**config.mk**
```make
export PLATFORM = ihp-sg13g2
export DESIGN_NAME = vcb_mod_updown_counter
export DESIGN_NICKNAME = d
export VERILOG_FILES = /design/src/rtl/vcb_mod_updown_counter.sv
export SDC_FILE = /design/constraint.sdc
export NUM_CORES = 1
export LEC_CHECK = 0
export BUFFER_PORTS_ARGS = -buffer_cell sg13g2_buf_1
export CAP_MARGIN = 10
export CORE_AREA = 17 17 92 95
export CTS_BUF_LIST = sg13g2_buf_16
export DETAILED_ROUTE_END_ITERATION = 16
export DIE_AREA = 0 0 109 112
export GPL_ROUTABILITY_DRIVEN = 0
export PLACE_DENSITY = 0.79
export SETUP_SLACK_MARGIN = 0.05
export SLEW_MARGIN = 10
export SYNTH_ARGS = -nofsm -noshare
export SYNTH_HDL_FRONTEND = slang
export SYNTH_SLANG_ARGS = --single-unit
```
**constraint.sdc**
```tcl
create_clock -name clk -period 1.7 [get_ports clk]
set_clock_uncertainty 0.1 [all_clocks]
set_input_delay 0.425 -clock clk [delete_from_list [all_inputs] [get_ports clk]]
set_output_delay 0.425 -clock clk [all_outputs]
set_load 0.02 [all_outputs]
```
**src/rtl/vcb_mod_updown_counter.sv**
```systemverilog
// Multi-digit modulo-MOD up/down counter (BCD with MOD=10), with parallel load,
// saturate/wrap mode, sticky overflow flag and TC/CEO for cascading.
module vcb_mod_updown_counter #(
  parameter int DIGITS = 4,
  parameter int MOD    = 10
) (
  input  logic                       clk,
  input  logic                       clr,
  input  logic                       ce,
  input  logic                       up,
  input  logic                       L,
  input  logic [DIGITS*$clog2(MOD)-1:0] di,
  input  logic                       sat,
  input  logic                       ovf_clr,
  output logic [DIGITS*$clog2(MOD)-1:0] Q,
  output logic                       TC,
  output logic                       CEO,
  output logic                       OVF
);

  localparam int W  = $clog2(MOD);
  localparam int QW = DIGITS * W;
  localparam logic [W-1:0] DMAX = W'(MOD - 1);

  logic [QW-1:0] q_q, q_d;
  logic          ovf_q, ovf_d;
  logic          all_max, all_zero, tc, term_evt;
  logic [W-1:0]  dig;
  logic          step_en;

  // Terminal detection looks at the whole count; it feeds TC and the flag.
  always_comb begin
    all_max  = 1'b1;
    all_zero = 1'b1;
    for (int k = 0; k < DIGITS; k++) begin
      if (q_q[k*W +: W] != DMAX) all_max  = 1'b0;
      if (q_q[k*W +: W] != '0)   all_zero = 1'b0;
    end
    tc       = up ? all_max : all_zero;
    term_evt = !L && ce && tc;
  end

  // NOTE: every combinational output gets a default before any branch, so no
  // path leaves a variable unassigned and no latch is inferred.
  always_comb begin
    q_d     = q_q;
    ovf_d   = ovf_q;
    dig     = '0;
    step_en = 1'b1;
    if (L) begin
      for (int k = 0; k < DIGITS; k++) begin
        dig = di[k*W +: W];
        q_d[k*W +: W] = (dig > DMAX) ? DMAX : dig;
      end
    end else if (ce && !(sat && tc)) begin
      // Ripple the step enable upward: a digit moves only when every lower
      // digit sits at its terminal value for the current direction.
      for (int k = 0; k < DIGITS; k++) begin
        dig = q_q[k*W +: W];
        if (step_en) begin
          if (up) q_d[k*W +: W] = (dig == DMAX) ? '0 : dig + 1'b1;
          else    q_d[k*W +: W] = (dig == '0)   ? DMAX : dig - 1'b1;
        end
        step_en = step_en && (up ? (dig == DMAX) : (dig == '0));
      end
    end
    if (ovf_clr)  ovf_d = 1'b0;
    if (term_evt) ovf_d = 1'b1;
  end

  // NOTE: state registers use non-blocking assignments so every flop samples
  // the pre-edge values, independent of statement order.
  always_ff @(posedge clk or posedge clr) begin
    if (clr) begin
      q_q   <= '0;
      ovf_q <= 1'b0;
    end else begin
      q_q   <= q_d;
      ovf_q <= ovf_d;
    end
  end

  assign Q   = q_q;
  assign OVF = ovf_q;
  assign TC  = tc;
  assign CEO = ce & tc;

endmodule

```
---- Yosys cells after proc, flatten, opt, wreduce, memory -nomap -nowiden ----
Index checks and enable logic that the tools add are counted.
W data, S select, Z words.
storage, ports and cells
  flip-flop bits (word level) ............. 17
  latch bits .............................. 0
  bits in writable memories ............... 0
  ROM bits ................................ 0
  output and inout port bits .............. 19
  memories ................................ 0
operators by class
  $add $sub $neg .......................... 8
  multiply operators ...................... 0
  divide/modulo/power cells ............... 0
  order comparisons ....................... 4
  equal/unequal tests ..................... 8
  shifts and indexed selects .............. 0
  multiplexer cells ....................... 35
  bitwise operators ....................... 1
  reductions and logical operators ........ 24
operator list
  kind                   number
  $mux W4                19
  $mux W16               2
  $add A4 B1 Y4 const B  4
  $eq A4 B4 Y1 const B   4
  $gt A4 B4 Y1 const B   4
  $logic_not A4 Y1       4
  $ne A4 B4 Y1 const B   4
  $reduce_bool A4 Y1     4
  $sub A4 B1 Y4 const B  4
  $mux W1                14
  $reduce_bool A2 Y1     5
  $logic_and A1 B1 Y1    6
  $reduce_and A2 Y1      3
  $logic_not A1 Y1       2
  $and A1 B1 Y1          1

---- Logic depth before layout (Yosys ltp) ----
Gate-level depths: netlist (run 1).
  depth after elaboration ................. 11
  gate-level depth with buffers ........... 8
  depth with buffers taken out ............ 6

---- Least setup slack after synthesis (run 1) ----
Ideal clock, no wire load.
  path kind ............................... input-to-reg
  start ................................... input up
  end ..................................... register q_q[15], in the netlist Q[15]
  library setup time ...................... 0.122 ns
  arrival ................................. 1.371 ns
  setup slack ............................. 0.108 ns
  stages .................................. 6
  path buffers ............................ 0
  cell sequence ........................... or2_2 o21ai_1 nand4_1 nor4_2 mux2_1 mux2_1
on the way
  word-level cells in the longest chain between the ends .. 6
  elaborated cells between the ends (all ways) .. 16
  classes of those cells .................. mux (8); reduce/logical (8)
RTL lines
  element                       line  RTL
  start, declared               10    input logic up,
  $mux W1                       39    tc = up ? all_max : all_zero;
  $logic_and A1 B1 Y1           55    end else if (ce && !(sat && tc)) begin
  $logic_not A1 Y1              55
  $logic_and A1 B1 Y1           55
  $reduce_bool A2 Y1 (no line)  --
  $reduce_and A2 Y1 (no line)   --
  end signal, assigned          78    q_q <= q_d;
  end, declared                 25    logic [QW-1:0] q_q, q_d;
Parallel ways exist; a longest one is shown, timed or not. The select of a mux whose other input is x is not followed.
A chain may end at the register's enable or synchronous reset.

---- Worst setup path after layout (run 1) ----
  start ................................... input up
  end ..................................... output CEO
on the way
  word-level cells in the longest chain between the ends .. 2
RTL lines
  element        line  RTL
  $mux W1        39
  $and A1 B1 Y1  86    assign CEO = ce & tc;
  end, declared  17    output logic CEO,
Every way passes these cells.

==> impl_metrics.env, run 1 <==
export IMPL_fin_util_pct=68.5
export IMPL_avgViaCountPerCell=6.35
export IMPL_antenna_cells=0
export IMPL_avgSynthCellArea_um2=13.7
export IMPL_synth_warnings=1
export IMPL_clk_pin_slew_ns=0.02
export IMPL_antenna_found_initial=0
export IMPL_finalNonFillerCells=312
export IMPL_yosysUniqueCellTypes=35
export IMPL_grt_pass1_wl_um=11500
export IMPL_drv_fanout=0
export IMPL_dpl_worst_slack_ns=-0.0946
export IMPL_dp_cells=289
export IMPL_start_util_pct=55.2
export IMPL_critical_path_class="input pin to primary output"
export IMPL_worst_slack_ns=0.0465
export IMPL_fin_crit_ns=1.65
export IMPL_setup_viol=0
export IMPL_cp_arrival_ns=1.13
export IMPL_synth_ff_type="dfrbpq_1"
export IMPL_die_h_um=112
export IMPL_die_area_um2=12200
export IMPL_end_kind="primary output"
export IMPL_finalHoldViolations=0
export IMPL_detail_route_antenna_nets=0
export IMPL_crit_fanout=7
export IMPL_grt_usage_pct=8.28
export IMPL_hold_path_class="register to register"
export IMPL_layout_commonest_cell="buf_1"
export IMPL_p_leak_nw=135
export IMPL_numCtsBuffers=5
export IMPL_drt_first_pass_iters=4
export IMPL_finalMaxSlewViolations=0
export IMPL_nFillCells=291
export IMPL_ios=42
export IMPL_ys_ff_latch=17
export IMPL_regArea_um2=833
export IMPL_cts_tree="built"
export IMPL_cts_max_path_buffers=2
export IMPL_synth_seq_area_share_pct=26.8
export IMPL_netlist_area_um2=3100
export IMPL_worstSetupStartpointType="input pin"
export IMPL_num_rows=20
export IMPL_crit_chain="buf_16 > nand3b_1 > buf_1 > nor4_2 > a22oi_1 > nor2b_1 > buf_2"
export IMPL_drt_total_wl_um=7120
export IMPL_crit_required_ns=1.17
export IMPL_grt_setup_unrepaired="yes"
export IMPL_power_density_nw_per_um2=426
export IMPL_drive_gt1_share_pct=10.9
export IMPL_grt_max_degree=9
export IMPL_core_area_um2=5620
export IMPL_synthCells=226
export IMPL_final_nets=334
export IMPL_cts_root_buf="buf_16"
export IMPL_drt_iter0_drc=167
export IMPL_drc=0
export IMPL_crit_slowest_cell="buf_2"
export IMPL_mostFrequentLayoutCells="84 x buf_1, 28 x o21ai_1, 17 x dfrbpq_1, 17 x nand3_1, 15 x inv_1"
export IMPL_finalPower_mw=1.64
export IMPL_max_freq_mhz=605
export IMPL_max_slew_margin_pct=90.7
export IMPL_cts_max_level=2
export IMPL_ir_drop_v=0.00538
export IMPL_hpwl_um=5360
export IMPL_synth_fp_nets=249
export IMPL_fp_dieW_um=109
export IMPL_cts_num_sinks=17
export IMPL_grt_pass1_vias=1885
export IMPL_post_route_period_util_pct=97.3
export IMPL_status="finished clean"
export IMPL_drv_cap=0
export IMPL_clock_latency_ns=0.13
export IMPL_tightest_slew_ns=0.233
export IMPL_areaGrowthSynthToFinish_pct=24.3
export IMPL_multi_input_area_um2=1900
export IMPL_critPathMaxStageDelay_ns=0.13
export IMPL_finalSetupTns_ns=0
export IMPL_taps=0
export IMPL_num_vias=1980
export IMPL_wl_per_cell_um=22.8
export IMPL_gr_total_overflow=0
export IMPL_port_buffers=41
-- worst max-delay path: cells and delay by family --
| family | cells | cell delay [ns] |
|---|---|---|
| buf+inv | 3 | 0.28 |
| simple gates | 3 | 0.31 |
| compound gates | 1 | 0.12 |
-- flip-flops by register name, indices dropped and copies added (netlist names) --
register and flops:
OVF 1, Q 16
-- path summary, 6_finish.rpt --
| path | from | endpoint | slack (ns) | depth (start not counted) |
|---|---|---|---|---|
| max | up | CEO | 0.05 | 7 |
| min in group asynchronous | clr | Q[0] | 0.41 | 2 |
| max reg2reg | Q[4] | Q[9] | 0.20 | 7 |
| min reg2reg | OVF | OVF | 0.25 | 2 |
| max in group asynchronous | clr | Q[14] | 0.79 | 3 |
| min | OVF | OVF | 0.25 | 2 |
-- kinds of logic after synthesis --
group	synth area share (%)
muxes	8.30
buffers and inverters	12.6
and+or+nand+nor	31.0
AOI/OAI and AO/OA	17.1
xor gates and xnor gates	4.21
DFF	26.8
-- synth_stat cells (all sizes together) (3+ instances only) --
cell    count  area, um2
nand2      12       90.7
inv        13       70.8
or2         7       67.1
nand3      17        154
nor4        7       98.0
nand4       7       76.2
mux2       14        258
and2        4       36.3
nand3b      5       63.5
a221oi      7        102
buf        22        319
a22oi       7       75.9
o21ai      28        254
nor3        8       72.6
or3         3       39.9
a21oi       8       72.6
dfrbpq     17        833
nand2b      6       54.4
xnor2       4       58.1
xor2        5       72.6
and3        4       50.8
nor2b       3       27.2
nor2       15        116
-- report_power, final --
part	switching, mW	total, mW	internal, mW
logic	0.234	0.415	0.181
registers	0.0462	0.639	0.592
clock network	0.156	0.589	0.433
-- final cells by class --
type	instances	share of cell area [%]
Clock inverter	3	0.424
Multi-Input combinational cell	174	49.3
Timing Repair Buffer	100	20.9
Clock buffer	5	5.88
Inverter	13	1.88
Sequential cell	17	21.6
-- per-stage QoR --
step           instance area, um2  hold slack (ns)
2_1_floorplan                3100            0.287
3_3_place_gp                 3410            0.236
3_5_place_dp                 3410            0.246
4_1_cts                      3810            0.252
5_1_grt                      3860            0.269
6_report                     3860            0.246
-- timing repair --
item                       4_1_cts  5_1_grt
pin swaps                        3        4
setup endpoints to repair        5        7
hold endpoints to repair         0        0
setup buffers                   16        4
gates resized for setup          7       10
hold buffers                     0        0
-- per-layer routing --
metal	wire length [um]	share of wire (%)	vias to the layer above	GRT usage, %
Metal1	-	-	994	-
Metal2	3780	53	873	24.0
Metal3	2780	39	113	11.2
Metal4	564	7.9	0	0
Metal5	0	0	-	0
Note: power is estimated with default switching activity, not from simulation.
==> run 2, diff against run 1 <==
--- a/config.mk
+++ b/config.mk
@@ -7,14 +7,16 @@
 export LEC_CHECK = 0
 export BUFFER_PORTS_ARGS = -buffer_cell sg13g2_buf_1
 export CAP_MARGIN = 10
-export CORE_AREA = 17 17 92 95
+export CORE_AREA = 17 17 108 111
 export CTS_BUF_LIST = sg13g2_buf_16
 export DETAILED_ROUTE_END_ITERATION = 16
-export DIE_AREA = 0 0 109 112
+export DIE_AREA = 0 0 125 128
 export GPL_ROUTABILITY_DRIVEN = 0
-export PLACE_DENSITY = 0.79
+export HOLD_SLACK_MARGIN = 0.06
+export PLACE_DENSITY = 0.56
 export SETUP_SLACK_MARGIN = 0.05
 export SLEW_MARGIN = 10
 export SYNTH_ARGS = -nofsm -noshare
 export SYNTH_HDL_FRONTEND = slang
 export SYNTH_SLANG_ARGS = --single-unit
+export TNS_END_PERCENT = 30
==> impl_metrics.env, run 2 (same netlist as run 1, synthesis figures left out) <==
export IMPL_taps=0
export IMPL_grt_max_degree=9
export IMPL_ir_drop_v=0.00637
export IMPL_cp_arrival_ns=1.12
export IMPL_max_slew_margin_pct=90.1
export IMPL_setup_viol=0
export IMPL_finalSetupTns_ns=0
export IMPL_detail_route_antenna_nets=0
export IMPL_critical_path_class="input pin to primary output"
export IMPL_cts_max_path_buffers=2
export IMPL_finalMaxSlewViolations=0
export IMPL_drive_gt1_share_pct=9.60
export IMPL_worstHoldStart="OVF"
export IMPL_core_area_um2=8230
export IMPL_timing_hold_ws_ns=0.252
export IMPL_p_leak_nw=292
export IMPL_drt_first_pass_iters=5
export IMPL_mostFrequentLayoutCells="81 x buf_1, 28 x o21ai_1, 17 x dfrbpq_1, 17 x nand3_1, 15 x inv_1"
export IMPL_tightest_slew_ns=0.249
export IMPL_clk_pin_slew_ns=0.02
export IMPL_finalPower_mw=1.63
export IMPL_worst_slack_ns=0.0587
export IMPL_grt_usage_pct=6.13
export IMPL_cts_root_buf="buf_16"
export IMPL_rrSetupSlack_ns=0.22
export IMPL_cts_tree="built"
export IMPL_antenna_found_initial=0
export IMPL_finalHoldViolations=0
export IMPL_areaGrowthSynthToFinish_pct=22.6
export IMPL_cts_num_sinks=17
export IMPL_ctsHoldBuffers=0
export IMPL_crit_fanout=4
export IMPL_min_path_cells=2
export IMPL_final_nets=324
export IMPL_r2r_cells=7
export IMPL_status="finished clean"
export IMPL_antenna_cells=0
export IMPL_wl_metal3_um=3050
export IMPL_dpl_worst_slack_ns=-0.118
export IMPL_fin_crit_ns=1.64
export IMPL_clock_latency_ns=0.13
export IMPL_wl_per_cell_um=23.2
export IMPL_max_freq_mhz=609
export IMPL_drt_metal2_wl_um=3800
export IMPL_grt_pass1_vias=1814
export IMPL_largest_reg_flops=16
export IMPL_wl_metal4_um=137
export IMPL_fp_dieW_um=125
export IMPL_drt_total_wl_um=6990
export IMPL_die_h_um=128
export IMPL_drt_iter0_drc=119
export IMPL_num_rows=24
export IMPL_cts_max_level=2
export IMPL_die_area_um2=16000
export IMPL_routed_top_layer="Metal4"
export IMPL_drc=0
export IMPL_grt_setup_unrepaired="yes"
export IMPL_hpwl_um=5550
export IMPL_drv_cap=0
export IMPL_gr_total_overflow=0
export IMPL_port_buffers=41
export IMPL_worstSetupStartpointType="input pin"
export IMPL_power_density_nw_per_um2=428
export IMPL_avgViaCountPerCell=5.97
export IMPL_rr_endpoint="Q[9]"
export IMPL_min_to="OVF"
export IMPL_ios=42
export IMPL_layout_commonest_cell="buf_1"
export IMPL_grt_pass1_wl_um=10900
export IMPL_fin_util_pct=46.2
export IMPL_end_kind="primary output"
export IMPL_crit_required_ns=1.17
export IMPL_r2r_start="Q[0]"
export IMPL_cp_startpoint="up"
export IMPL_hold_path_class="register to register"
export IMPL_start_util_pct=37.7
export IMPL_post_route_period_util_pct=96.5
export IMPL_numCtsBuffers=5
export IMPL_drv_fanout=0
export IMPL_num_vias=1804
-- run 2: cell types whose count changed in the layout (fill, tap and decap cells not counted), sizes merged --
| cell | change |
|---|---|
| buf | -10 |
-- run 2: per-layer routing --
| layer | up-vias | GRT usage [%] |
|---|---|---|
| Metal5 | - | 0 |
| Metal1 | 973 | - |
| Metal3 | 17 | 9.49 |
| Metal2 | 814 | 15.9 |
| Metal4 | 0 | 0 |
-- run 2: how the worst max path moves through the flow --
stage / slack (ns) / endpoint
after floorplan: 0.11 / Q[15]
after global placement: -0.12 / TC
after detailed placement: -0.12 / TC
after CTS: 0.04 / CEO
after global routing: -0.007 / CEO
final: 0.06 / CEO
-- run 2: critical path, stage by stage --
cell and delay, ns:
buf_16 0.05, buf_8 0.06, nand3b_1 0.12, nor4_2 0.11, a22oi_1 0.12, nor2b_1 0.10, buf_2 0.13
-- run 2: where the power goes --
part           switching (mW)  total [mW]  internal (mW)
Clock                   0.151       0.584          0.433
Sequential             0.0438       0.636          0.593
Combinational           0.230       0.408          0.178
-- run 2: repair_timing --
action | CTS | global route
setup buffers | 3 | 2
endpoints found under the setup margin | 4 | 11
pin swaps | 2 | 5
gates resized for setup | 10 | 6
-- run 2: per-stage QoR --
| stage | instances | instance area (um2) |
|---|---|---|
| global placement | 289 | 3410 |
| CTS | 300 | 3760 |
| floorplan | 226 | 3100 |
| detailed placement | 289 | 3410 |
| finish | 302 | 3800 |
| global route | 302 | 3800 |
-- run 2: cell type report --
class,instances,area (um2)
Clock buffer,5,227
Multi-Input combinational cell,174,1910
Fill cell,539,4430
Inverter,13,72.6
Clock inverter,3,16.3
Sequential cell,17,833
Timing Repair Buffer,90,740
==> run 3, diff against run 2 <==
--- a/config.mk
+++ b/config.mk
@@ -12,7 +12,6 @@
 export DETAILED_ROUTE_END_ITERATION = 16
 export DIE_AREA = 0 0 125 128
 export GPL_ROUTABILITY_DRIVEN = 0
-export HOLD_SLACK_MARGIN = 0.06
 export PLACE_DENSITY = 0.56
 export SETUP_SLACK_MARGIN = 0.05
 export SLEW_MARGIN = 10
==> constraint.sdc (replaced) <==
create_clock -name clk -period 1.7 [get_ports clk]
set_clock_uncertainty 0.1 [all_clocks]
set_input_delay 0.425 -clock clk [delete_from_list [all_inputs] [get_ports clk]]
set_output_delay 0.425 -clock clk [all_outputs]
set_load 0.05 [all_outputs]
==> impl_metrics.env, run 3 (same netlist as run 1, synthesis figures left out) <==
export IMPL_cts_max_level=2
export IMPL_rr_endpoint="Q[2]"
export IMPL_clk_pin_slew_ns=0.02
export IMPL_hold_path_class="register to register"
export IMPL_drt_first_pass_iters=4
export IMPL_crit_chain="buf_16 > buf_16 > nor4_2 > and2_1 > a22oi_1 > nor2b_2 > buf_8"
export IMPL_drc=0
export IMPL_rrSetupSlack_ns=0.17
export IMPL_setup_viol=0
export IMPL_num_rows=24
export IMPL_largest_reg_flops=16
export IMPL_max_slew_margin_pct=89.4
export IMPL_avgViaCountPerCell=6.18
export IMPL_layout_commonest_cell="buf_1"
export IMPL_dpl_worst_slack_ns=-0.120
export IMPL_drt_iter0_drc=91
export IMPL_dp_cells=288
export IMPL_gr_total_overflow=0
export IMPL_areaGrowthSynthToFinish_pct=23.9
export IMPL_fin_area_um2=3840
export IMPL_drv_fanout=0
export IMPL_final_nets=324
export IMPL_critPathTopFamily="simple AND/OR/NAND/NOR gates"
export IMPL_cts_tree="built"
export IMPL_min_to="OVF"
export IMPL_crit_fanout=3
export IMPL_power_density_nw_per_um2=438
export IMPL_numCtsBuffers=5
export IMPL_crit_top_cell="buf_16"
export IMPL_antenna_cells=0
export IMPL_mostFrequentLayoutCells="78 x buf_1, 28 x o21ai_1, 17 x nand3_1"
export IMPL_cts_root_buf="buf_16"
export IMPL_r2r_cells=7
export IMPL_wl_metal4_um=167
export IMPL_finalSetupTns_ns=0
export IMPL_ios=42
export IMPL_placement_cell_area_um2=3430
export IMPL_antenna_found_initial=0
export IMPL_fp_dieW_um=125
export IMPL_p_leak_nw=294
export IMPL_port_buffers=41
export IMPL_drv_cap=0
export IMPL_critical_path_class="input pin to primary output"
export IMPL_drive_gt1_share_pct=10.9
export IMPL_clock_latency_ns=0.13
export IMPL_core_area_um2=8230
export IMPL_post_route_period_util_pct=99.2
export IMPL_finalHoldViolations=0
export IMPL_hpwl_um=5530
export IMPL_drt_metal2_wl_um=3730
export IMPL_crit_slowest_cell="and2_1"
export IMPL_start_util_pct=37.7
export IMPL_cts_max_path_buffers=2
export IMPL_critPathMaxStageDelay_ns=0.14
export IMPL_detail_route_antenna_nets=0
export IMPL_end_kind="primary output"
export IMPL_status="finished clean"
export IMPL_wl_per_cell_um=23.3
export IMPL_worstSetupStartpointType="input pin"
export IMPL_grt_max_degree=9
export IMPL_tightest_slew_ns=0.267
export IMPL_finalMaxSlewViolations=0
export IMPL_crit_required_ns=1.17
export IMPL_fin_crit_ns=1.69
export IMPL_max_freq_mhz=593
export IMPL_r2r_start="Q[7]"
export IMPL_critical_path_buf_inv_count=3
export IMPL_wl_metal3_um=3130
export IMPL_min_path_cells=2
export IMPL_grt_pass1_wl_um=11300
export IMPL_grt_usage_pct=6.20
export IMPL_grt_setup_unrepaired="yes"
export IMPL_die_h_um=128
export IMPL_grt_pass1_vias=1857
export IMPL_cts_num_sinks=17
export IMPL_worstHoldStart="OVF"
export IMPL_finalNonFillerCells=302
export IMPL_die_area_um2=16000
export IMPL_drt_total_wl_um=7030
export IMPL_worst_slack_ns=0.0138
export IMPL_taps=0
export IMPL_cp_arrival_ns=1.16
export IMPL_ir_drop_v=0.00415
export IMPL_num_vias=1866
run 3: power breakdown:
part | internal (mW) | switching, mW
Sequential | 0.593 | 0.0468
Combinational | 0.180 | 0.276
Clock | 0.433 | 0.156
run 3: layer usage:
layer / GRT usage, % / up-vias / part of all wire [%]
Metal4: 0 / 0 / 2.4
Metal1: - / 974 / -
Metal3: 9.73 / 38 / 45
Metal2: 15.9 / 854 / 53
Metal5: 0 / - / 0
run 3: worst max-delay path by stage:
stage,startpoint,slack [ns],cells after the start,to
3_5_place_dp,up,-0.12,7,CEO
4_1_cts,up,0.04,7,CEO
2_1_floorplan,Q[8],0.09,5,CEO
6_report,up,0.01,7,CEO
5_1_grt,up,-0.04,7,CEO
3_3_place_gp,up,-0.04,8,Q[6]
run 3: stage by stage:
stage | utilization [%] | hold slack [ns] | power, mW
6_report | 46.7 | 0.244 | 1.69
2_1_floorplan | - | 0.381 | 1.00
3_5_place_dp | 41.7 | 0.240 | 1.08
3_3_place_gp | 41.7 | 0.234 | 1.08
4_1_cts | 46.2 | 0.247 | 1.69
5_1_grt | 46.7 | 0.276 | 1.76
run 3: timing repair:
action,4_1_cts,5_1_grt
setup endpoints to repair,5,17
resized for setup,7,9
cloned,0,0
setup buffers,5,2
hold buffers,0,0
pin swaps,3,8
run 3: tightest hold or removal path: stages, from the launching register on:
cell and delay, ns:
dfrbpq_1 0.17, nor2b_1 0.07, a21o_1 0.07
run 3: area by class of cell:
cell class | count | area (um2)
multi-input cells | 174 | 1920
flip-flops and latches | 17 | 835
repair buffers | 90 | 777
inverters | 13 | 70.8
clock buffers | 5 | 227
fillers | 517 | 4390
clock inverters | 3 | 16.3
